### src/rtl/conv_pipe.sv
`default_nettype none
// ============================================================================
// conv_pipe : 3-stage KWxKH window convolution with serially loaded signed
//             coefficients, rounded run-time right shift and pixel saturation.
// Revision  : 1.0
// ============================================================================
module conv_pipe #(
  parameter int KERNAL_WIDTH  = 3,
  parameter int KERNAL_HEIGHT = 3,
  parameter int COLOUR_DEPTH  = 8,
  parameter int COEF_WIDTH    = 8,
  parameter int SHIFT_WIDTH   = 5
) (
  input  logic                          clk,
  input  logic                          reset,
  input  logic                          k_load,
  input  logic [SHIFT_WIDTH-1:0]        k_shift,
  input  logic                          k_valid,
  input  logic signed [COEF_WIDTH-1:0]  k_data,
  output logic                          busy,
  input  logic                          in_valid,
  output logic                          in_ready,
  input  logic [COLOUR_DEPTH-1:0]       data_mat [KERNAL_WIDTH*KERNAL_HEIGHT],
  output logic                          out_valid,
  input  logic                          out_ready,
  output logic [COLOUR_DEPTH-1:0]       w_data
);

  localparam int N    = KERNAL_WIDTH * KERNAL_HEIGHT;
  localparam int CD   = COLOUR_DEPTH;
  localparam int PW   = COLOUR_DEPTH + COEF_WIDTH + 1;
  localparam int ACC  = PW + $clog2(N);
  localparam int RW   = ACC + 1;
  localparam int IDXW = (N > 1) ? $clog2(N) : 1;

  localparam logic [1:0] S_IDLE = 2'd0;
  localparam logic [1:0] S_LOAD = 2'd1;
  localparam logic [1:0] S_RUN  = 2'd2;

  logic [1:0]                   r_state;
  logic [1:0]                   w_state_nxt;
  logic [IDXW-1:0]              r_idx;
  logic [SHIFT_WIDTH-1:0]       r_shift;
  logic signed [COEF_WIDTH-1:0] r_coef [N];

  logic                         r_v1;
  logic                         r_v2;
  logic signed [PW-1:0]         r_p [N];
  logic signed [ACC-1:0]        r_s;

  logic                         w_stall;
  logic                         w_en;
  logic                         w_kload_acc;
  logic signed [ACC-1:0]        w_sum;
  logic signed [RW-1:0]         w_q;
  logic signed [RW-1:0]         w_r;
  logic [CD-1:0]                w_sat;

  assign w_stall     = out_valid && !out_ready;
  assign w_en        = !w_stall;
  assign w_kload_acc = k_load && !r_v1 && !r_v2 && !out_valid;

  always_ff @(posedge clk or negedge reset) begin
    if (!reset) r_state <= S_IDLE;
    else        r_state <= w_state_nxt;
  end

  always_comb begin
    w_state_nxt = r_state;
    if (w_kload_acc)
      w_state_nxt = S_LOAD;
    else if (r_state == S_LOAD && k_valid && r_idx == IDXW'(N - 1))
      w_state_nxt = S_RUN;
  end

  always_comb begin
    in_ready = (r_state == S_RUN) && !w_stall;
    busy     = (r_state == S_LOAD) || r_v1 || r_v2 || out_valid;
  end

  // A same-cycle k_valid loses to an accepted k_load, so its word is dropped.
  always_ff @(posedge clk or negedge reset) begin
    if (!reset) begin
      r_idx   <= '0;
      r_shift <= '0;
      for (int i = 0; i < N; i++) r_coef[i] <= '0;
    end else if (w_kload_acc) begin
      r_idx   <= '0;
      r_shift <= k_shift;
    end else if (r_state == S_LOAD && k_valid) begin
      r_coef[r_idx] <= k_data;
      r_idx         <= (r_idx == IDXW'(N - 1)) ? '0 : r_idx + 1'b1;
    end
  end

  always_ff @(posedge clk or negedge reset) begin
    if (!reset) begin
      r_v1 <= 1'b0;
      for (int i = 0; i < N; i++) r_p[i] <= '0;
    end else if (w_en) begin
      r_v1 <= in_valid && in_ready;
      for (int i = 0; i < N; i++)
        r_p[i] <= PW'($signed({1'b0, data_mat[i]})) * PW'(r_coef[i]);
    end
  end

  always_comb begin
    w_sum = '0;
    for (int i = 0; i < N; i++) w_sum = w_sum + ACC'(r_p[i]);
  end

  // floor((s + 2^(k-1)) / 2^k) == ((s >>> (k-1)) + 1) >>> 1, which never overflows.
  always_comb begin
    w_q = RW'(r_s) >>> (r_shift - 1'b1);
    if (r_shift == '0) w_r = RW'(r_s);
    else               w_r = (w_q + RW'(1)) >>> 1;
    if (w_r[RW-1])             w_sat = '0;
    else if (|w_r[RW-2:CD])    w_sat = '1;
    else                       w_sat = w_r[CD-1:0];
  end

  always_ff @(posedge clk or negedge reset) begin
    if (!reset) begin
      r_v2      <= 1'b0;
      r_s       <= '0;
      out_valid <= 1'b0;
      w_data    <= '0;
    end else if (w_en) begin
      r_v2      <= r_v1;
      r_s       <= w_sum;
      out_valid <= r_v2;
      w_data    <= w_sat;
    end
  end

endmodule
`default_nettype wire

### config.mk
export PLATFORM = ihp-sg13g2
export DESIGN_NAME = conv_pipe
export DESIGN_NICKNAME = d
export VERILOG_FILES = /design/src/rtl/conv_pipe.sv
export SDC_FILE = /design/constraint.sdc
export NUM_CORES = 2
export LEC_CHECK = 0
export BUFFER_PORTS_ARGS = -buffer_cell sg13g2_buf_2
export CORE_UTILIZATION = 60
export CTS_BUF_LIST = sg13g2_buf_4 sg13g2_buf_8
export DETAILED_ROUTE_END_ITERATION = 12
export PLACE_DENSITY = 0.86
export RECOVER_POWER = 25
export SLEW_MARGIN = 20
export SYNTH_ARGS = -nofsm -noshare
export SYNTH_HDL_FRONTEND = slang
export SYNTH_SLANG_ARGS = --single-unit
### constraint.sdc
create_clock -name clk -period 4.4 [get_ports clk]
set_input_delay 0.66 -clock clk [delete_from_list [all_inputs] [get_ports clk]]
set_output_delay 0.66 -clock clk [all_outputs]
set_load 0.005 [all_outputs]
==> impl_metrics.env <==
export IMPL_die_height_um=383
export IMPL_core_area_um2=120000
export IMPL_gp_congestion=0.493
export IMPL_drive_gt1_frac=0.0281
export IMPL_grt_total_usage=0.122
export IMPL_insertion_delay_ps=300
export IMPL_tightest_slew_ps=705
export IMPL_period_needed_ps=3740
export IMPL_fmax_mhz=268
export IMPL_relSlewSlack=0.719
export IMPL_slew_viol_final=0
export IMPL_io_pins=102
export IMPL_initialDrtViolationCount=2841
export IMPL_metal2_usage=0.310
export IMPL_grt_setup_unrepaired="false"
export IMPL_cts_sinks=259
export IMPL_grt_overflow=0
export IMPL_grt_metal4_usage=0.00211
export IMPL_final_nets=6093
export IMPL_grt_max_degree=9
export IMPL_worstPathArrival_ps=3910
export IMPL_ys_types=41
export IMPL_grtUsagemetal3=0.187
export IMPL_setup_viol=0
export IMPL_fin_hold_ws_ps=306
export IMPL_wirelength_um=143000
export IMPL_synth_flop_cell="dfrbpq_1"
export IMPL_status="complete, no violations"
export IMPL_p_leak_nw=3350
export IMPL_yosys_warnings=1
export IMPL_start_util=0.608
export IMPL_vias_per_cell=6.57
export IMPL_syn_instance_count=6237
export IMPL_area_delta_synth_final_pct=-2.72
export IMPL_path_clk_slew_ps=30
export IMPL_ir_drop_mv=12.2
export IMPL_drv_fanout=0
export IMPL_setup_tns_final_ps=0
export IMPL_cts_tree="done"
export IMPL_wl_per_cell_um=23.8
export IMPL_ant_nets=0
export IMPL_hold_viol=0
export IMPL_avgSynthCellArea_um2=11.7
export IMPL_cp_required_ps=4580
export IMPL_htree_num_levels=3
export IMPL_yosysSeqAreaShare=0.175
export IMPL_min_path_type="register to register"
export IMPL_cts_root_buffer="buf_8"
export IMPL_cts_setup_buffers=0
export IMPL_port_buffers=101
export IMPL_postCtsHoldBufs=0
export IMPL_hpwl_um=118000
export IMPL_die_area_um2=147000
export IMPL_ctsResizeCount=0
export IMPL_first_pass_iters=5
export IMPL_ys_ff_latch=259
export IMPL_antenna_cells=0
export IMPL_drc=0
export IMPL_cp_start_kind="register"
export IMPL_powerDensity_nw_per_um2=252
export IMPL_cts_buffers=42
export IMPL_end_kind="register"
export IMPL_cts_buffer_depth=3
export IMPL_n_tap_cell=0
export IMPL_die_w_um=383
export IMPL_drv_cap=0
export IMPL_finClkSkew_ps=13.3
export IMPL_syn_area_um2=72700
export IMPL_grt_pass1_vias=36300
export IMPL_grt_busiest_layer="Metal2"
export IMPL_grt_first_pass_wirelength_um=227000
export IMPL_vias=39500
export IMPL_antenna_found_initial=0
export IMPL_syn_nets=6328
export IMPL_crit_fanout=8
export IMPL_worst_setup_path_type="register to register"
export IMPL_num_rows=91
export IMPL_period_share=0.850
-- worst paths after layout --
check | depth (start not counted) | from | endpoint | slack, ps
hold / removal | 2 | r_state[1]$_DFFE_PN0P_ | r_state[1]$_DFFE_PN0P_ | 310
min in group asynchronous | 1 | reset | r_p[105]$_DFFE_PN0N_ | 740
hold reg to reg | 2 | r_state[1]$_DFFE_PN0P_ | r_state[1]$_DFFE_PN0P_ | 310
setup / recovery | 20 | r_shift[1]$_DFFE_PN0P_ | w_data[5]$_DFFE_PN0N_ | 660
setup reg to reg | 20 | r_shift[1]$_DFFE_PN0P_ | w_data[5]$_DFFE_PN0N_ | 660
max in group asynchronous | 6 | reset | r_p[46]$_DFFE_PN0N_ | 2410
-- state kept, by name (all words and copies together) (netlist names) --
name and flops:
r_v2 1, r_p 144, r_state 2, r_v1 1, out_valid 1, r_s 21
r_idx 4, r_coef 72, w_data 8, r_shift 5
-- worst max-delay path, stage by stage (launching register included) --
cell and delay, ps:
dfrbpq_1 220, buf_1 250, buf_1 240, buf_1 220, buf_1 270, mux4_1 230, nor2_1 40, nor3_1 120
a221oi_1 90, nor2_1 130, nand2b_1 110, nor2b_1 140, nand3_1 190, nand2b_1 150, nor2b_1 90, nand2_1 110
nor4_1 240, a22oi_1 130, a221oi_1 340, a21oi_1 180, a21o_1 140
-- area by class of cell --
class,instances,area [um^2]
multi-input combinational,5051,52300
timing repair buffer,477,3630
clock inverter,2,16.3
inverter,171,936
sequential,259,12700
clock buffer,49,1160
fill,6769,48800
-- through the flow --
stage | setup WS [ps] | area (um^2) | util | std cells | total power, mW
after floorplan | 1220 | 72700 | - | 6237 | 14.8
after global placement | 933 | 69600 | 0.582 | 5958 | 15.8
after detailed placement | 753 | 69600 | 0.582 | 5958 | 16.2
after CTS | 742 | 70700 | 0.592 | 6009 | 17.7
after global routing | 332 | 70700 | 0.592 | 6009 | 19.1
final | 662 | 70700 | 0.592 | 6009 | 17.8
-- logic make-up (layout without fill, tap and decap cells) --
logic type	after synthesis	count (layout)	share of synthesized area
muxes	144	144	0.0409
buffers and inverters	927	699	0.106
and+or+nand+nor	2451	2451	0.279
xor gates and xnor gates	1042	1042	0.208
DFF	259	259	0.175
AOI/OAI and AO/OA	1414	1414	0.192
-- cell usage in the layout, fill, tap and decap left out, types with 15 or more instances in the layout --
cell,instances
nand3b_1,32
nand4_1,70
o21ai_1,663
and3_1,15
buf_1,385
buf_2,92
dfrbpq_1,259
mux2_1,126
mux4_1,18
or2_1,157
nor2_1,482
nand3_1,115
nand2_1,939
xnor2_1,789
nand2b_1,184
a221oi_1,57
nor2b_1,106
xor2_1,253
buf_8,49
a21o_1,126
or3_1,30
nor4_1,25
nor3_1,96
a21oi_1,401
a22oi_1,155
and2_1,168
inv_1,171
-- cell usage after synthesis, types with 23 or more instances --
cell type	n	area, um^2
a21o_1	126	1600
a21oi_1	401	3640
a221oi_1	57	827
a22oi_1	155	1680
and2_1	168	1520
buf_1	462	3350
buf_2	216	1960
buf_4	51	740
buf_8	23	543
dfrbpq_1	259	12700
inv_1	170	925
mux2_1	126	2290
nand2_1	939	6810
nand2b_1	184	1670
nand3_1	115	1040
nand3b_1	32	406
nand4_1	70	762
nor2_1	482	3500
nor2b_1	106	962
nor3_1	96	871
nor4_1	25	272
o21ai_1	663	6010
or2_1	157	1420
or3_1	30	381
xnor2_1	789	11500
xor2_1	253	3670
-- report_power, final --
group / switching [mW] / total, mW / internal (mW)
combinational: 6.69 / 11.6 / 4.92
clock: 0.646 / 1.47 / 0.823
sequential: 0.497 / 4.77 / 4.27
total: 7.84 / 17.8 / 10.0
-- per-layer routing --
layer	wire length (um)	vias up
Metal4	9250	22
Metal1	-	20100
Metal2	72800	17800
Metal5	185	-
Metal3	60800	1594
(Power assumes the default switching activity.)
